`src/rtl/ct_loader_pkg.sv`:
```
// ct_loader_pkg -- shared definitions for the ROLLO-I ciphertext loader.
//   Default geometry (N coefficients of M bits, D per RAM row), the derived
//   RAM row width and depth, the loader FSM state encoding and two small
//   sizing helpers used by the top level.
package ct_loader_pkg;

    localparam int CT_N     = 47;
    localparam int CT_M     = 79;
    localparam int CT_D     = 5;
    localparam int CT_WIDTH = CT_M * CT_D;
    localparam int CT_DEPTH = (CT_N + CT_D - 1) / CT_D;

    typedef enum logic [1:0] {
        ST_IDLE       = 2'd0,
        ST_LOAD       = 2'd1,
        ST_WRITE_LAST = 2'd2,
        ST_DONE       = 2'd3
    } state_e;

    function automatic int ceil_div(input int a, input int b);
        return (a + b - 1) / b;
    endfunction

    // Counter/address width that never collapses to zero bits.
    function automatic int clog2_min1(input int v);
        return (v > 1) ? $clog2(v) : 1;
    endfunction

endpackage

```
`src/rtl/ct_loader_row_packer.sv`:
```
// ct_row_packer -- D-slot row assembly register for the ciphertext loader.
//   clk     : clock, rising edge
//   srst    : synchronous active-high reset, clears every slot
//   clr     : clear all slots on the next edge (wins over an insert)
//   ins_en  : write din into slot 'slot' on the next edge
//   slot    : slot index, element goes to bits [M*slot +: M]
//   din     : element to insert
//   row_ins : current row image with this cycle's insert already applied,
//             so the caller can write a row in the same cycle its last
//             element arrives
module ct_row_packer #(
    parameter int M  = 79,
    parameter int D  = 5,
    parameter int SW = 3
) (
    input  logic             clk,
    input  logic             srst,
    input  logic             clr,
    input  logic             ins_en,
    input  logic [SW-1:0]    slot,
    input  logic [M-1:0]     din,
    output logic [M*D-1:0]   row_ins
);

    generate
        for (genvar gi = 0; gi < D; gi++) begin : g_slot
            logic [M-1:0] slot_q;
            logic [M-1:0] slot_d;

            assign row_ins[M*gi +: M] = (ins_en && (slot == SW'(gi))) ? din : slot_q;

            always_comb begin
                slot_d = clr ? '0 : row_ins[M*gi +: M];
            end

            always_ff @(posedge clk) begin
                if (srst) begin
                    slot_q <= '0;
                end else begin
                    slot_q <= slot_d;
                end
            end
        end
    endgenerate

endmodule

```
`src/rtl/ct_loader.sv`:
```
// ct_loader -- streams the ROLLO-I ciphertext c (N elements of GF(2^M)) into
// the single-port ciphertext RAM, D elements per row.
//   clk      : clock, rising edge
//   rst_b    : synchronous, ACTIVE-HIGH reset (the name is historical)
//   start    : one-cycle load request, honoured only in IDLE
//   in_valid / in_data / in_ready : coefficient stream, c_0 first
//   mem_addr / mem_we / mem_do    : registered RAM row write port
//   busy     : load in progress (LOAD and WRITE_LAST)
//   done     : one-cycle pulse when the RAM image is complete
//   parity   : running XOR of accepted coefficients, only when the
//              CLOAD_PARITY_EN macro is defined
module ct_loader
    import ct_loader_pkg::*;
#(
    parameter  int N     = CT_N,
    parameter  int M     = CT_M,
    parameter  int D     = CT_D,
    localparam int WIDTH = M * D,
    localparam int DEPTH = ceil_div(N, D),
    localparam int AW    = clog2_min1(DEPTH)
) (
    input  logic             clk,
    input  logic             rst_b,
    input  logic             start,
    input  logic             in_valid,
    input  logic [M-1:0]     in_data,
    output logic             in_ready,
    output logic [AW-1:0]    mem_addr,
    output logic             mem_we,
    output logic [WIDTH-1:0] mem_do,
    output logic             busy,
    output logic             done
`ifdef CLOAD_PARITY_EN
    ,
    output logic [M-1:0]     parity
`endif
);

    localparam int EW = clog2_min1(N + 1);
    localparam int SW = clog2_min1(D);

    state_e             state_q, state_d;
    logic [EW-1:0]      elem_q, elem_d;
    logic [SW-1:0]      slot_q, slot_d;
    logic [AW-1:0]      row_q, row_d;
    logic               mem_we_q, mem_we_d;
    logic [AW-1:0]      mem_addr_q, mem_addr_d;
    logic [WIDTH-1:0]   mem_do_q, mem_do_d;
    logic               pk_clr, pk_ins;
    logic [WIDTH-1:0]   pk_row;
`ifdef CLOAD_PARITY_EN
    logic [M-1:0]       parity_q, parity_d;
`endif

    ct_row_packer #(
        .M  (M),
        .D  (D),
        .SW (SW)
    ) u_packer (
        .clk     (clk),
        .srst    (rst_b),
        .clr     (pk_clr),
        .ins_en  (pk_ins),
        .slot    (slot_q),
        .din     (in_data),
        .row_ins (pk_row)
    );

    always_comb begin
        state_d    = state_q;
        elem_d     = elem_q;
        slot_d     = slot_q;
        row_d      = row_q;
        mem_we_d   = 1'b0;
        mem_addr_d = mem_addr_q;
        mem_do_d   = mem_do_q;
        pk_clr     = 1'b0;
        pk_ins     = 1'b0;
`ifdef CLOAD_PARITY_EN
        parity_d   = parity_q;
`endif
        case (state_q)
            ST_IDLE: begin
                if (start) begin
                    state_d = ST_LOAD;
                    elem_d  = '0;
                    slot_d  = '0;
                    row_d   = '0;
                    pk_clr  = 1'b1;
`ifdef CLOAD_PARITY_EN
                    parity_d = '0;
`endif
                end
            end
            ST_LOAD: begin
                if (in_valid) begin
                    pk_ins = 1'b1;
                    elem_d = elem_q + EW'(1);
`ifdef CLOAD_PARITY_EN
                    parity_d = parity_q ^ in_data;
`endif
                    // Row complete (full, or the short final row): write the
                    // row image including this element, then start afresh.
                    if ((slot_q == SW'(D - 1)) || (elem_q == EW'(N - 1))) begin
                        mem_we_d   = 1'b1;
                        mem_addr_d = row_q;
                        mem_do_d   = pk_row;
                        pk_clr     = 1'b1;
                        slot_d     = '0;
                        row_d      = row_q + AW'(1);
                    end else begin
                        slot_d = slot_q + SW'(1);
                    end
                    if (elem_q == EW'(N - 1)) begin
                        state_d = ST_WRITE_LAST;
                    end
                end
            end
            ST_WRITE_LAST: state_d = ST_DONE;
            ST_DONE:       state_d = ST_IDLE;
            default:       state_d = ST_IDLE;
        endcase
    end

    always_ff @(posedge clk) begin
        if (rst_b) begin
            state_q    <= ST_IDLE;
            elem_q     <= '0;
            slot_q     <= '0;
            row_q      <= '0;
            mem_we_q   <= 1'b0;
            mem_addr_q <= '0;
            mem_do_q   <= '0;
`ifdef CLOAD_PARITY_EN
            parity_q   <= '0;
`endif
        end else begin
            state_q    <= state_d;
            elem_q     <= elem_d;
            slot_q     <= slot_d;
            row_q      <= row_d;
            mem_we_q   <= mem_we_d;
            mem_addr_q <= mem_addr_d;
            mem_do_q   <= mem_do_d;
`ifdef CLOAD_PARITY_EN
            parity_q   <= parity_d;
`endif
        end
    end

    assign in_ready = (state_q == ST_LOAD);
    assign busy     = (state_q == ST_LOAD) || (state_q == ST_WRITE_LAST);
    assign done     = (state_q == ST_DONE);
    assign mem_we   = mem_we_q;
    assign mem_addr = mem_addr_q;
    assign mem_do   = mem_do_q;
`ifdef CLOAD_PARITY_EN
    assign parity   = parity_q;
`endif

endmodule

```
`config.mk`:
```
export PLATFORM = ihp-sg13g2
export DESIGN_NAME = ct_loader
export DESIGN_NICKNAME = d
export VERILOG_FILES = /design/src/rtl/ct_loader_pkg.sv /design/src/rtl/ct_loader_row_packer.sv /design/src/rtl/ct_loader.sv
export SDC_FILE = /design/constraint.sdc
export NUM_CORES = 1
export LEC_CHECK = 0
export ABC_AREA = 0
export BUFFER_PORTS_ARGS = -buffer_cell sg13g2_buf_2
export CORE_UTILIZATION = 40
export DETAILED_ROUTE_END_ITERATION = 8
export GPL_ROUTABILITY_DRIVEN = 0
export GPL_TIMING_DRIVEN = 0
export HOLD_SLACK_MARGIN = 0.08
export PLACE_DENSITY = 0.59
export SYNTH_ARGS = -nofsm -noshare
export SYNTH_HDL_FRONTEND = slang
export SYNTH_HIERARCHICAL = 1
export SYNTH_SLANG_ARGS = --single-unit
export TNS_END_PERCENT = 30
```
`constraint.sdc`:
```
create_clock -name clk -period 1.9 [get_ports clk]
set_clock_uncertainty 0.15 [all_clocks]
set_input_delay 0.38 -clock clk [delete_from_list [all_inputs] [get_ports clk]]
set_output_delay 0.38 -clock clk [all_outputs]
set_load 0.05 [all_outputs]
```
# Word level (Yosys, flattened, before mapping)
# Index checks and enable logic that the tools add are counted.
dict set report totals {
  out_inout_bits 403
  inputBits 83
  regBits 810
  word_cells 70
}
dict set report classes {
  n_reduce_logical 16
  mux 26
  n_eq_ne 12
  add_sub_neg 3
  bitwise 1
}
# op n
set ops {}
lappend ops {{$mux W79} 5}
lappend ops {{$mux W4} 3}
lappend ops {{$mux W6} 2}
lappend ops {{$pmux W6 S2} 1}
lappend ops {{$mux W3} 3}
lappend ops {{$reduce_and A3 Y1} 3}
lappend ops {{$pmux W2 S4} 1}
lappend ops {{$pmux W4 S2} 1}
lappend ops {{$add A6 B1 Y6 const B} 1}
lappend ops {{$eq A3 B2 Y1 const B} 2}
lappend ops {{$eq A6 B6 Y1 const B} 1}
lappend ops {{$mux W2} 3}
lappend ops {{$pmux W3 S2} 1}
lappend ops {{$logic_and A1 B1 Y1} 5}
lappend ops {{$mux W1} 5}
lappend ops {{$add A4 B1 Y4 const B} 1}
lappend ops {{$eq A2 B2 Y1 const B} 2}
lappend ops {{$ne A2 B1 Y1 const B} 2}
lappend ops {{$ne A2 B2 Y1 const B} 2}
lappend ops {{$reduce_and A4 Y1} 1}
lappend ops {{$reduce_or A2 Y1} 2}
lappend ops {{$add A3 B1 Y3 const B} 1}
lappend ops {{$eq A3 B1 Y1 const B} 1}
lappend ops {{$eq A3 B3 Y1 const B} 1}
lappend ops {{7 further kinds} 8}

# Longest topological paths before layout
# Gate-level depths: netlist of the first run.
dict set report logic_depth {
  depth_word 6
  mapped_depth 13
  depth_no_buf 7
}

# By module
# The synthesis of the first run kept the hierarchy.
# module cells_per_inst seq_area_each_um2 area_per_inst_um2 n_inst
set modules_own_cells {}
lappend modules_own_cells {ct_row_packer 1970 19350.6 42128.6 1}
lappend modules_own_cells {ct_loader 1872 20330.4 39374.2 1}

# Worst setup path after synthesis of the first run
# Ideal clock, no wire load.
dict set report synth_path {
  path_kind {input to register}
  start {input in_valid}
  end {register mem_do_q[100], in the netlist mem_do[100]}
  required_ns 1.628
  slack_ns 0.173
  n_path_buf 4
  arrival_ns 1.455
  stages 11
  path_cell_list {nand3b_1 > buf_8 > inv_1 > nor2b_2 > and2_1 > buf_8 > buf_8 > buf_8 > mux2_1 > nor2b_1 > mux2_1}
}
dict set report synth_between {
  elab_chain_cells 4
  elab_cells_between_ends 5
  classes_between {3 x mux; 2 x reduce/logical}
}
# element line
set synth_lines {}
lappend synth_lines {{from (decl)} ct_loader.sv:25} ;# input logic in_valid,
lappend synth_lines {{$mux W1} ct_loader.sv:96} ;# if (in_valid) begin
lappend synth_lines {{$mux W1} ct_loader.sv:82} ;# case (state_q)
lappend synth_lines {{named net pk_ins} ct_loader.sv:49} ;# logic pk_clr, pk_ins;
lappend synth_lines {{$logic_and A1 B1 Y1} ct_loader_row_packer.sv:30} ;# assign row_ins[M*gi +: M] = (ins_en && (slot == SW'(gi))) ? din : slot_q;
lappend synth_lines {{$mux W79} ct_loader_row_packer.sv:30}
lappend synth_lines {{named net pk_row[100]} ct_loader.sv:50} ;# logic [WIDTH-1:0] pk_row;
lappend synth_lines {{to (signal assigned)} ct_loader.sv:144} ;# mem_do_q <= mem_do_d;
lappend synth_lines {{to (decl)} ct_loader.sv:48} ;# logic [WIDTH-1:0] mem_do_q, mem_do_d;
# The timed path passes the listed nets, and every way through them passes these cells.
# A chain may end at the register's enable or synchronous reset.

# Worst setup path in the final report of the first run
dict set report layout_path {
  start {register state_q[1]}
  end {register slot_q[1]}
}
dict set report layout_between {
  elab_chain_cells 3
  elab_cells_between_ends 7
  classes_between {3 x eq/ne; 1 x mux; 3 x reduce/logical}
}
# element line
set layout_lines {}
lappend layout_lines {{from (decl)} ct_loader.sv:42} ;# state_e state_q, state_d;
lappend layout_lines {{from (signal assigned)} ct_loader.sv:138} ;# state_q <= state_d;
lappend layout_lines {{$eq A2 B1 Y1 / $logic_not A2 Y1 (equally long branches)} ct_loader.sv:82}
lappend layout_lines {{$ne A2 B2 Y1 (no line) / $reduce_bool A2 Y1 (equally long branches)} -}
lappend layout_lines {{$reduce_and A3 Y1 (no line)} -}
lappend layout_lines {{to (signal assigned)} ct_loader.sv:140} ;# slot_q <= slot_d;
lappend layout_lines {{to (decl)} ct_loader.sv:44} ;# logic [SW-1:0] slot_q, slot_d;
# Parallel ways exist; a longest one is shown, timed or not.

==> results of run 1 <==
## Yosys cell counts, drive strengths merged
cell | count | area, µm²
mux2 | 1190 | 21600
dfrbpq | 810 | 39700
nor2b | 801 | 7270
and2 | 480 | 4350
buf | 383 | 6550
dlygate4sd2 | 72 | 1050
nand2 | 14 | 105
nor2 | 13 | 98.0
a21oi | 11 | 105
inv | 9 | 49.0
o21ai | 9 | 81.6
nand3 | 8 | 72.6
nand3b | 5 | 63.5
nor3 | 5 | 45.4
nand2b | 4 | 47.2
nand4 | 4 | 43.5
nor4 | 4 | 43.5
xor2 | 4 | 58.1
a22oi | 3 | 32.5
a21o | 2 | 25.4
and4 | 2 | 30.8
or3 | 2 | 25.4
tiehi | 2 | 14.5
and3 | 1 | 12.7
dlygate4sd1 | 1 | 14.5
or2 | 1 | 9.07
or4 | 1 | 14.5
xnor2 | 1 | 14.5
## where the power goes
| part | total [W] | switching [W] | internal [W] |
|---|---|---|---|
| logic | 0.00218 | 0.00123 | 0.000944 |
| clock network | 0.0153 | 0.00536 | 0.00992 |
| registers | 0.0232 | 0.0000203 | 0.0232 |
| total | 0.0407 | 0.00661 | 0.0340 |
## logic make-up (layout without fill, tap and decap cells)
logic type,count (synthesis),after routing,share of synthesized area (%)
compound gates,25,25,0.300
simple gates,1345,1345,15.0
other cells,2,826,0.0178
buf+inv,465,1324,9.40
flops,810,810,48.7
xor+xnor,5,5,0.0890
mux,1190,1190,26.5
## layout by cell type, fill, tap and decap left out, types with 2 or more instances in the layout
cell / count
antennanp: 16
or3_1: 2
mux2_1: 1189
dlygate4sd2_1: 72
nor3_2: 3
inv_1: 7
buf_16: 241
buf_2: 575
nor2_1: 8
nand2_1: 11
nand2_2: 3
nor2b_2: 88
xor2_1: 4
nor2_2: 5
buf_1: 249
and2_2: 6
a21o_1: 2
buf_4: 66
dfrbpq_2: 5
nor2b_1: 713
buf_8: 110
tiehi: 810
and2_1: 474
nand3_1: 8
nand3b_1: 5
nor4_1: 4
nand2b_2: 3
a21oi_1: 10
nor3_1: 2
nand4_1: 4
dfrbpq_1: 805
o21ai_1: 9
a22oi_1: 3
## what timing repair did
item	CTS	global route
hold buffers	1	0
gates resized for setup	309	213
endpoints found under the hold margin	1	0
setup buffers	36	35
endpoints found under the setup margin	792	746
pin swaps	3	14
## cell type report
class	count	area (µm²)	share of cell area, %
Tie cell	810	5880	5.72
Sequential cell	810	39700	38.6
Clock buffer	130	5900	5.73
Buffer	447	8480	8.24
Antenna cell	16	87.1	0.0847
Timing Repair Buffer	738	8210	7.98
Inverter	9	63.5	0.0618
Multi-Input combinational cell	2565	34500	33.6
## registers in the layout, summed over array words and instances (netlist names)
| register | count |
|---|---|
| mem_do | 395 |
| u_packer/g_slot.slot_q | 395 |
| elem_q | 6 |
| mem_addr | 4 |
| row_q | 4 |
| slot_q | 3 |
| state_q | 2 |
| mem_we | 1 |
## worst min-delay path by stage
| stage | start | end |
|---|---|---|
| 2_1_floorplan | row_q[3]$_SDFFE_PP0P_ | row_q[3]$_SDFFE_PP0P_ |
| 3_3_place_gp | elem_q[5]$_SDFFE_PP0P_ | elem_q[5]$_SDFFE_PP0P_ |
| 3_5_place_dp | elem_q[5]$_SDFFE_PP0P_ | elem_q[5]$_SDFFE_PP0P_ |
| 4_1_cts | in_valid | row_q[1]$_SDFFE_PP0P_ |
| 5_1_grt | in_valid | row_q[1]$_SDFFE_PP0P_ |
| 6_report | elem_q[5]$_SDFFE_PP0P_ | elem_q[5]$_SDFFE_PP0P_ |
## worst max-delay path, stage by stage (launching register included)
cell      delay [ns]
dfrbpq_2        0.19
buf_4           0.09
nand2b_2        0.12
buf_1           0.08
buf_1           0.06
buf_1           0.06
buf_1           0.07
buf_1           0.07
buf_1           0.06
buf_1           0.06
buf_1           0.07
buf_1           0.07
buf_1           0.08
buf_1           0.08
buf_1           0.08
buf_1           0.07
buf_1           0.08
nor3_2          0.08
a22oi_1         0.08
a21oi_1         0.08
## per-stage QoR
| stage | setup TNS [ns] | std cells |
|---|---|---|
| floorplan | 0 | 4650 |
| global placement | -180.83 | 5056 |
| detailed placement | -686.14 | 5318 |
| CTS | -1.52 | 5481 |
| global route | -3.24 | 5519 |
| finish | -0.0106 | 5525 |
## per-layer routing
layer	wire [µm]	global-route usage, %	vias up
Metal1	-	-	15800
Metal2	105000	25.2	13700
Metal3	97600	19.3	265
Metal4	2270	0.124	4
Metal5	38	0	-
==> impl_metrics.toml, run 1 <==
[outcome]
status = "complete, but fails checks"
violations = "max-fanout violations, negative setup slack"

[timing]
grt_setup_unrepaired = "true"
drv_fanout = 4
fin_ws_ns = -0.0106
period_share_pct = 101
worst_pin_slew_ns = 0.549
fmax_mhz = 523
fin_hold_ws_ns = 0.186
fin_crit_ns = 1.91
hold_viol = 0
drv_slew = 0
slew_headroom_pct = 78.1
finalSetupViolCount = 1

[cts]
root_buffer = "buf_16"
worstSkewPairLatency_ns = 0.37
cts_buffers = 119
cts.path.max_buffers = 3
cts_tree = "done"
htree_levels = 4
cts.sinks = 810
clk_pin_slew_worst_paths_ns = 0.03

[detailed_routing]
route.vias.total = 29800
ant_nets = 0
route.detailed.drc = 0
routed_via_density = 5.39
postRouteWirelength_mm = 205
dr.pass1.iters = 5
routedWlPerCell_um = 37.1
dr.first_iter.drc_count = 1224

[floorplanning]
ioPinCount = 486
die_x_um = 486
die_h_um = 486
initial_utilization_pct = 40.2
tapCellCount = 0
rows = 119
dieArea_um2 = 237000
core_area_um2 = 203000

[setup_path]
startpoint_type = "flop"
arrival_ns = 2.01
worstRegToRegCells = 19
rrSetupSlack_ns = -0.01
cp_max_fo = 7
rr_endpoint = "slot_q[1]$_SDFFE_PP0P_"
crit_type = "reg -> reg"
setup.worst_path.start = "state_q[1]$_SDFFE_PP0P_"
rr_startpoint = "state_q[1]$_SDFFE_PP0P_"
endpoint_kind = "flop"
endpoint = "slot_q[1]$_SDFFE_PP0P_"
worstPathRequired_ns = 2.00

[synth]
avgSynthCellArea_um2 = 21.2
synth-seq-cells = 810
syn_inst = 3842
ys_types = 38
ys_seq_area_share_pct = 48.7
ys_warn_count = 4
syn_area_um2 = 81500

[placement]
pre_cts_ws_ns = -1.69
portBuffers = 406
dpl_cell_area_um2 = 93000
hpwl_mm = 163

[global_route]
antenna_found_initial = 7
grt_use_total_pct = 11.0
grt_pass1_wl_mm = 286
grt_max_degree = 17
gr-total-overflow = 0
grt_pass1_vias = 32600

[power]
powerDensity_nw_per_um2 = 395
power_w = 0.0407
p_leak_nw = 7030
max-vdd-ir-drop_uv = 8980

[run]
maxCapViolations = 0

[cells_and_area]
fin_nets = 5583
areaGrowthSynthToFinish_pct = 26.2
stdcell_area_um2 = 103000
post_route_cells_drive_above_1_share_pct = 20.1
fillCellCount = 11200
final_core_util_pct = 50.7

[min_path]
hold_depth = 1
holdCritPathClass = "reg -> reg"
Power figures use the tool's default switching activity.
==> inputs of run 2 (changes only) <==
- BUFFER_PORTS_ARGS: -buffer_cell sg13g2_buf_2 -> default
- DONT_BUFFER_PORTS: default -> 1
- PLACE_DENSITY: 0.59 -> 0.56
- SETUP_SLACK_MARGIN: default -> 0.3
==> run 2 against run 1 <==
Compared with the run above:
- the run still ends with max-fanout violations, negative setup slack unresolved
- sequential power about the same
- sequential share of layout area decreased by 0.28 points
- global-route usage increased by 0.11 points
- maximum frequency decreased by 3.3%
- register-to-register slack got worse by 0.06 ns
- core utilization increased by 0.36 points
- sequential cell count unchanged
- first-iteration DRC count decreased by 16%
- clock power about the same
- clock-buffer cell count unchanged
- die area unchanged
- via count decreased by 3.5%
- critical endpoint is now mem_do[176]$_SDFFE_PP0P_
==> impl_metrics.toml, run 2 (synthesis gave the netlist of run 1 again) <==
[timing]
slew_headroom_pct = 68.4
period_share_pct = 104
grt_setup_unrepaired = "true"
worst_pin_slew_ns = 0.793
finalSetupViolCount = 114
drv_fanout = 3
hold_viol = 0
tns_ns = -2.76
drv_slew = 0
fin_ws_ns = -0.0756
fin_crit_ns = 1.98
fin_hold_ws_ns = 0.184
fmax_mhz = 506

[global_route]
grt_pass1_vias = 31200
grt_pass1_wl_mm = 286
grt_max_degree = 17
gr-total-overflow = 0
antenna_found_initial = 8
grt_use_total_pct = 11.2

[setup_path]
cp_slowest_cell = "dfrbpq_1"
rrSetupSlack_ns = -0.08
rr_endpoint = "mem_do[176]$_SDFFE_PP0P_"
endpoint_kind = "flop"
worstRegToRegCells = 15
path_delay_family = "buffers and inverters"
rr_startpoint = "state_q[1]$_SDFFE_PP0P_"
startpoint_type = "flop"
crit_top_cell = "buf_8"
path_cells = "buf_2, buf_8, nand3b_1, buf_8, inv_8, nor2b_2, nand3b_1, buf_8, buf_16, buf_4, buf_16, buf_2, mux2_1, nor2b_1, mux2_1"
cpPeakStageDelay_ns = 0.16
worstPathRequired_ns = 2.01
setup.worst_path.start = "state_q[1]$_SDFFE_PP0P_"
cp_max_fo = 8
crit_buf_inv = 9
arrival_ns = 2.08
crit_type = "reg -> reg"

[detailed_routing]
wl_metal3_mm = 99.3
ant_nets = 0
routedWlPerCell_um = 40.1
dr.pass1.iters = 5
drt-metal2-wl_mm = 106
wl_metal4_mm = 2.16
postRouteWirelength_mm = 207
routed_via_density = 5.56
dr.first_iter.drc_count = 1026
route.detailed.drc = 0
route.vias.total = 28700

[outcome]
violations = "max-fanout violations, negative setup slack"
status = "complete, but fails checks"

[cells_and_area]
layout_commonest_cell = "mux2_1"
final-seq-area_um2 = 39700
fillCellCount = 10900
post_route_cells_drive_above_1_share_pct = 15.2
stdcell_area_um2 = 104000
final_core_util_pct = 51.1
mostFrequentLayoutCells = "mux2_1 (1189), tiehi (810), dfrbpq_1 (808)"
fin_nets = 5229
multi_input_area_um2 = 34600
areaGrowthSynthToFinish_pct = 27.1

[cts]
cts_tree = "done"
worstSkewPairLatency_ns = 0.37
cts_buffers = 119
cts.path.max_buffers = 3
cts.sinks = 810
root_buffer = "buf_16"
htree_levels = 4
clk_pin_slew_worst_paths_ns = 0.03

[power]
comb_power_share_pct = 6.6
power_switching_w = 0.00676
clkPwrFrac_pct = 37.1
p_leak_nw = 7110
pwr-share-seq_pct = 56.2
p_int_w = 0.0345
powerDensity_nw_per_um2 = 398
max-vdd-ir-drop_uv = 24100
power_w = 0.0413
swShare_pct = 16.4

[floorplanning]
ioPinCount = 486
die_x_um = 486
initial_utilization_pct = 40.2
core_area_um2 = 203000
dieArea_um2 = 237000
die_h_um = 486
tapCellCount = 0
rows = 119

[placement]
portBuffers = 0
hpwl_mm = 163
dpl_cell_area_um2 = 89800

[min_path]
hold_depth = 1
holdCritPathClass = "reg -> reg"
min_from = "elem_q[5]$_SDFFE_PP0P_"
hold-path-endpoint = "elem_q[5]$_SDFFE_PP0P_"

[run]
maxCapViolations = 0
==> run 2: how the worst max path moves through the flow <==
stage	end	slack, ns	depth (start not counted)
detailed placement	u_packer/g_slot[2].slot_q[78]$_SDFF_PP0_	-1.55	15
finish	mem_do[176]$_SDFFE_PP0P_	-0.08	15
floorplan	mem_do[100]$_SDFFE_PP0P_	0.21	11
global route	mem_do[185]$_SDFFE_PP0P_	-0.15	15
CTS	mem_do[202]$_SDFFE_PP0P_	-0.08	14
global placement	u_packer/g_slot[2].slot_q[30]$_SDFF_PP0_	-0.33	12
==> run 2: stage by stage <==
| step | cells | setup slack [ns] |
|---|---|---|
| after floorplan | 4650 | 0.210 |
| after global placement | 4650 | -0.334 |
| after detailed placement | 4910 | -1.55 |
| after CTS | 5102 | -0.0795 |
| after global routing | 5156 | -0.149 |
| final | 5162 | -0.0756 |
==> run 2: timing repair <==
| action | CTS | global route |
|---|---|---|
| setup buffers | 59 | 51 |
| hold buffers | 3 | 0 |
| resized for setup | 591 | 223 |
| pin swaps | 22 | 2 |
| hold endpoints to repair | 5 | 0 |
| endpoints found under the setup margin | 803 | 798 |
==> run 2: layer usage <==
metal,vias up,part of all wire (%),track usage [%]
Metal5,-,0,0
Metal4,0,1.0,0.126
Metal3,202,48,19.7
Metal2,13400,51,25.2
Metal1,15100,-,-
==> run 2: cell type report <==
cell class              instances  share of cell area, %
flip-flops and latches        810                   38.3
repair buffers                375                   6.97
multi-input cells            2565                   33.4
diodes                          7                 0.0368
plain buffers                 456                   9.78
inverters                       9                 0.0736
clock buffers                 130                   5.69
tie cells                     810                   5.68
==> run 2: power groups by stage <==
stage / registers, W / logic, W / clock network [W]
floorplan: 0.0234 / 0.00116 / 0
global placement: 0.0234 / 0.00168 / 0
detailed placement: 0.0234 / 0.00187 / 0
CTS: 0.0232 / 0.00255 / 0.0155
global route: 0.0232 / 0.00294 / 0.0161
finish: 0.0232 / 0.00274 / 0.0153
==> inputs of run 3 (changes only) <==
- ABC_AREA: 0 -> 1
==> run 3 against run 2 <==
Compared with the run above:
- the run still ends with max-fanout violations, negative setup slack unresolved
- sequential share of layout area rose by 3.8 points
- worst hold slack got worse by 0.051 ns
- critical path depth rose by 11
- highest routed layer is now Metal5
==> impl_metrics.toml, run 3 <==
[power]
p_leak_nw = 6030
powerDensity_nw_per_um2 = 503
p_int_w = 0.0372
power_w = 0.0474
swShare_pct = 21.5
max-vdd-ir-drop_uv = 31400
pwr-share-seq_pct = 49.7
clkPwrFrac_pct = 32.3
power_switching_w = 0.0102
comb_power_share_pct = 18.0

[synth]
syn_inst = 4473
synth_top_cell_by_area = "dfrbpq_1"
syn_area_um2 = 73300
synth_common_cells = "nand2_1 (1034), dfrbpq_1 (810), nand3_1 (642), a21oi_1 (638), inv_1 (411)"
synth-seq-cells = 810
synthTopCellsByArea = "dfrbpq_1 (54%), nand2_1 (10%), nand3_1 (7.9%)"
synth_top_area_share_pct = 54.2
ys_warn_count = 4
synth-main-ff-cell = "dfrbpq_1"
avgSynthCellArea_um2 = 16.4
ys_types = 26
synth_most_common_cell = "nand2_1"
ys_seq_area_share_pct = 54.2

[cells_and_area]
post_route_cells_drive_above_1_share_pct = 14.8
areaGrowthSynthToFinish_pct = 28.6
multi_input_area_um2 = 25100
final_cells = 6067
mostFrequentLayoutCells = "nand2_1 (966), tiehi (810), dfrbpq_1 (808)"
final-seq-area_um2 = 39700
fin_nets = 6138
fillCellCount = 10200
stdcell_area_um2 = 94200
layout_commonest_cell = "nand2_1"

[setup_path]
crit_type = "reg -> reg"
cp_max_fo = 2
arrival_ns = 2.37
worstPathRequired_ns = 1.98
startpoint_type = "flop"
endpoint_kind = "flop"

[cts]
root_buffer = "buf_16"
cts_tree = "done"
cts.path.max_buffers = 3
cts_buffers = 119
worstSkewPairLatency_ns = 0.37
htree_levels = 4
cts.sinks = 810
clk_pin_slew_worst_paths_ns = 0.03

[global_route]
grt_use_total_pct = 12.6
grt_pass1_vias = 34000
antenna_found_initial = 18
gr-total-overflow = 0
grt_max_degree = 17
grt_pass1_wl_mm = 295

[outcome]
status = "complete, but fails checks"
violations = "max-fanout violations, negative setup slack"

[detailed_routing]
route.vias.total = 34300
wl_metal3_mm = 97.8
routed_via_density = 5.66
postRouteWirelength_mm = 212
ant_nets = 0
route.detailed.drc = 0
wl_metal4_mm = 7.22
dr.pass1.iters = 5
routedWlPerCell_um = 34.9
dr.first_iter.drc_count = 2090
drt-metal2-wl_mm = 106

[timing]
slew_headroom_pct = 82.9
worst_pin_slew_ns = 0.428
drv_slew = 0
drv_fanout = 3
hold_viol = 0
fin_hold_ws_ns = 0.133
fmax_mhz = 437
finalSetupViolCount = 474
fin_crit_ns = 2.29
period_share_pct = 120
grt_setup_unrepaired = "true"
fin_ws_ns = -0.386

[floorplanning]
tapCellCount = 0
ioPinCount = 486
initial_utilization_pct = 40.5
dieArea_um2 = 214000
die_x_um = 463
rows = 112
die_h_um = 463
core_area_um2 = 181000

[run]
maxCapViolations = 0

[placement]
portBuffers = 0
dp.cells = 5645
hpwl_mm = 168
dpl_cell_area_um2 = 82000

[min_path]
holdCritPathClass = "in -> reg"
==> run 3: final timing paths <==
path,start,to,slack (ns),depth (start not counted)
max,state_q[1]$_SDFFE_PP0P_,row_q[1]$_SDFFE_PP0P_,-0.39,26
max reg2reg,state_q[1]$_SDFFE_PP0P_,row_q[1]$_SDFFE_PP0P_,-0.39,26
min reg2reg,u_packer/g_slot[1].slot_q[69]$_SDFF_PP0_,u_packer/g_slot[1].slot_q[69]$_SDFF_PP0_,0.14,2
min,in_data[19],u_packer/g_slot[3].slot_q[19]$_SDFF_PP0_,0.13,4
==> run 3: power groups by stage <==
stage / clock, W / sequential [W] / combinational [W]
after floorplan: 0 / 0.0237 / 0.00400
after global placement: 0 / 0.0237 / 0.00569
after detailed placement: 0 / 0.0237 / 0.00659
after CTS: 0.0154 / 0.0235 / 0.00830
after global routing: 0.0160 / 0.0235 / 0.00914
final: 0.0153 / 0.0235 / 0.00851
==> run 3: timing repair <==
action,4_1_cts,5_1_grt
gates resized for setup,409,62
hold buffers,89,0
hold endpoints to repair,550,0
setup buffers,185,15
endpoints found under the setup margin,795,800
pin swaps,345,32
gates cloned,0,0
==> run 3: worst max-delay path, cell delays in order, from the launching register on <==
cell,delay [ns]
dfrbpq_2,0.21
inv_8,0.03
nand2_2,0.04
buf_1,0.07
buf_1,0.06
buf_2,0.07
buf_1,0.06
buf_1,0.07
buf_2,0.08
buf_2,0.08
buf_1,0.07
buf_1,0.07
buf_2,0.08
buf_1,0.06
buf_1,0.06
buf_1,0.06
buf_1,0.06
buf_1,0.06
buf_1,0.06
buf_1,0.06
buf_1,0.07
buf_1,0.07
buf_1,0.07
buf_2,0.09
nor3_2,0.09
nand3_1,0.10
a21oi_1,0.09
==> run 3: metrics by stage <==
stage	TNS [ns]	utilization (%)	setup slack (ns)
2_1_floorplan	0	-	0.189
3_3_place_gp	-98.70	43.8	-0.269
3_5_place_dp	-983.35	45.3	-1.85
4_1_cts	-29.56	51.8	-0.169
5_1_grt	-132.72	52.0	-0.522
6_report	-43.15	52.0	-0.386
==> run 3: cell families (layout without fill, tap and decap cells) <==
logic type | after synthesis | count (layout) | share of synthesized area, %
AO/OA/AOI/OAI | 655 | 655 | 8.18
XOR/XNOR | 2 | 2 | 0.0396
AND/OR/NAND/NOR | 2209 | 2209 | 25.6
flip-flops | 810 | 810 | 54.2
other | 2 | 813 | 0.0198
buffers and inverters | 795 | 1578 | 12.0
==> run 3: layout make-up <==
type | count | share of cell area [%]
Sequential cell | 810 | 42.1
Multi-Input combinational cell | 2866 | 26.7
Timing Repair Buffer | 653 | 8.36
Buffer | 378 | 7.83
Clock buffer | 130 | 6.26
Tie cell | 810 | 6.24
Inverter | 417 | 2.50
Antenna cell | 3 | 0.0173
==> run 3: metal layers <==
layer	part of all wire (%)	up-vias	track usage, %
Metal1	-	17600	-
Metal4	3.4	42	0.303
Metal3	46	942	21.1
Metal5	0.14	-	0
Metal2	50	15700	29.5
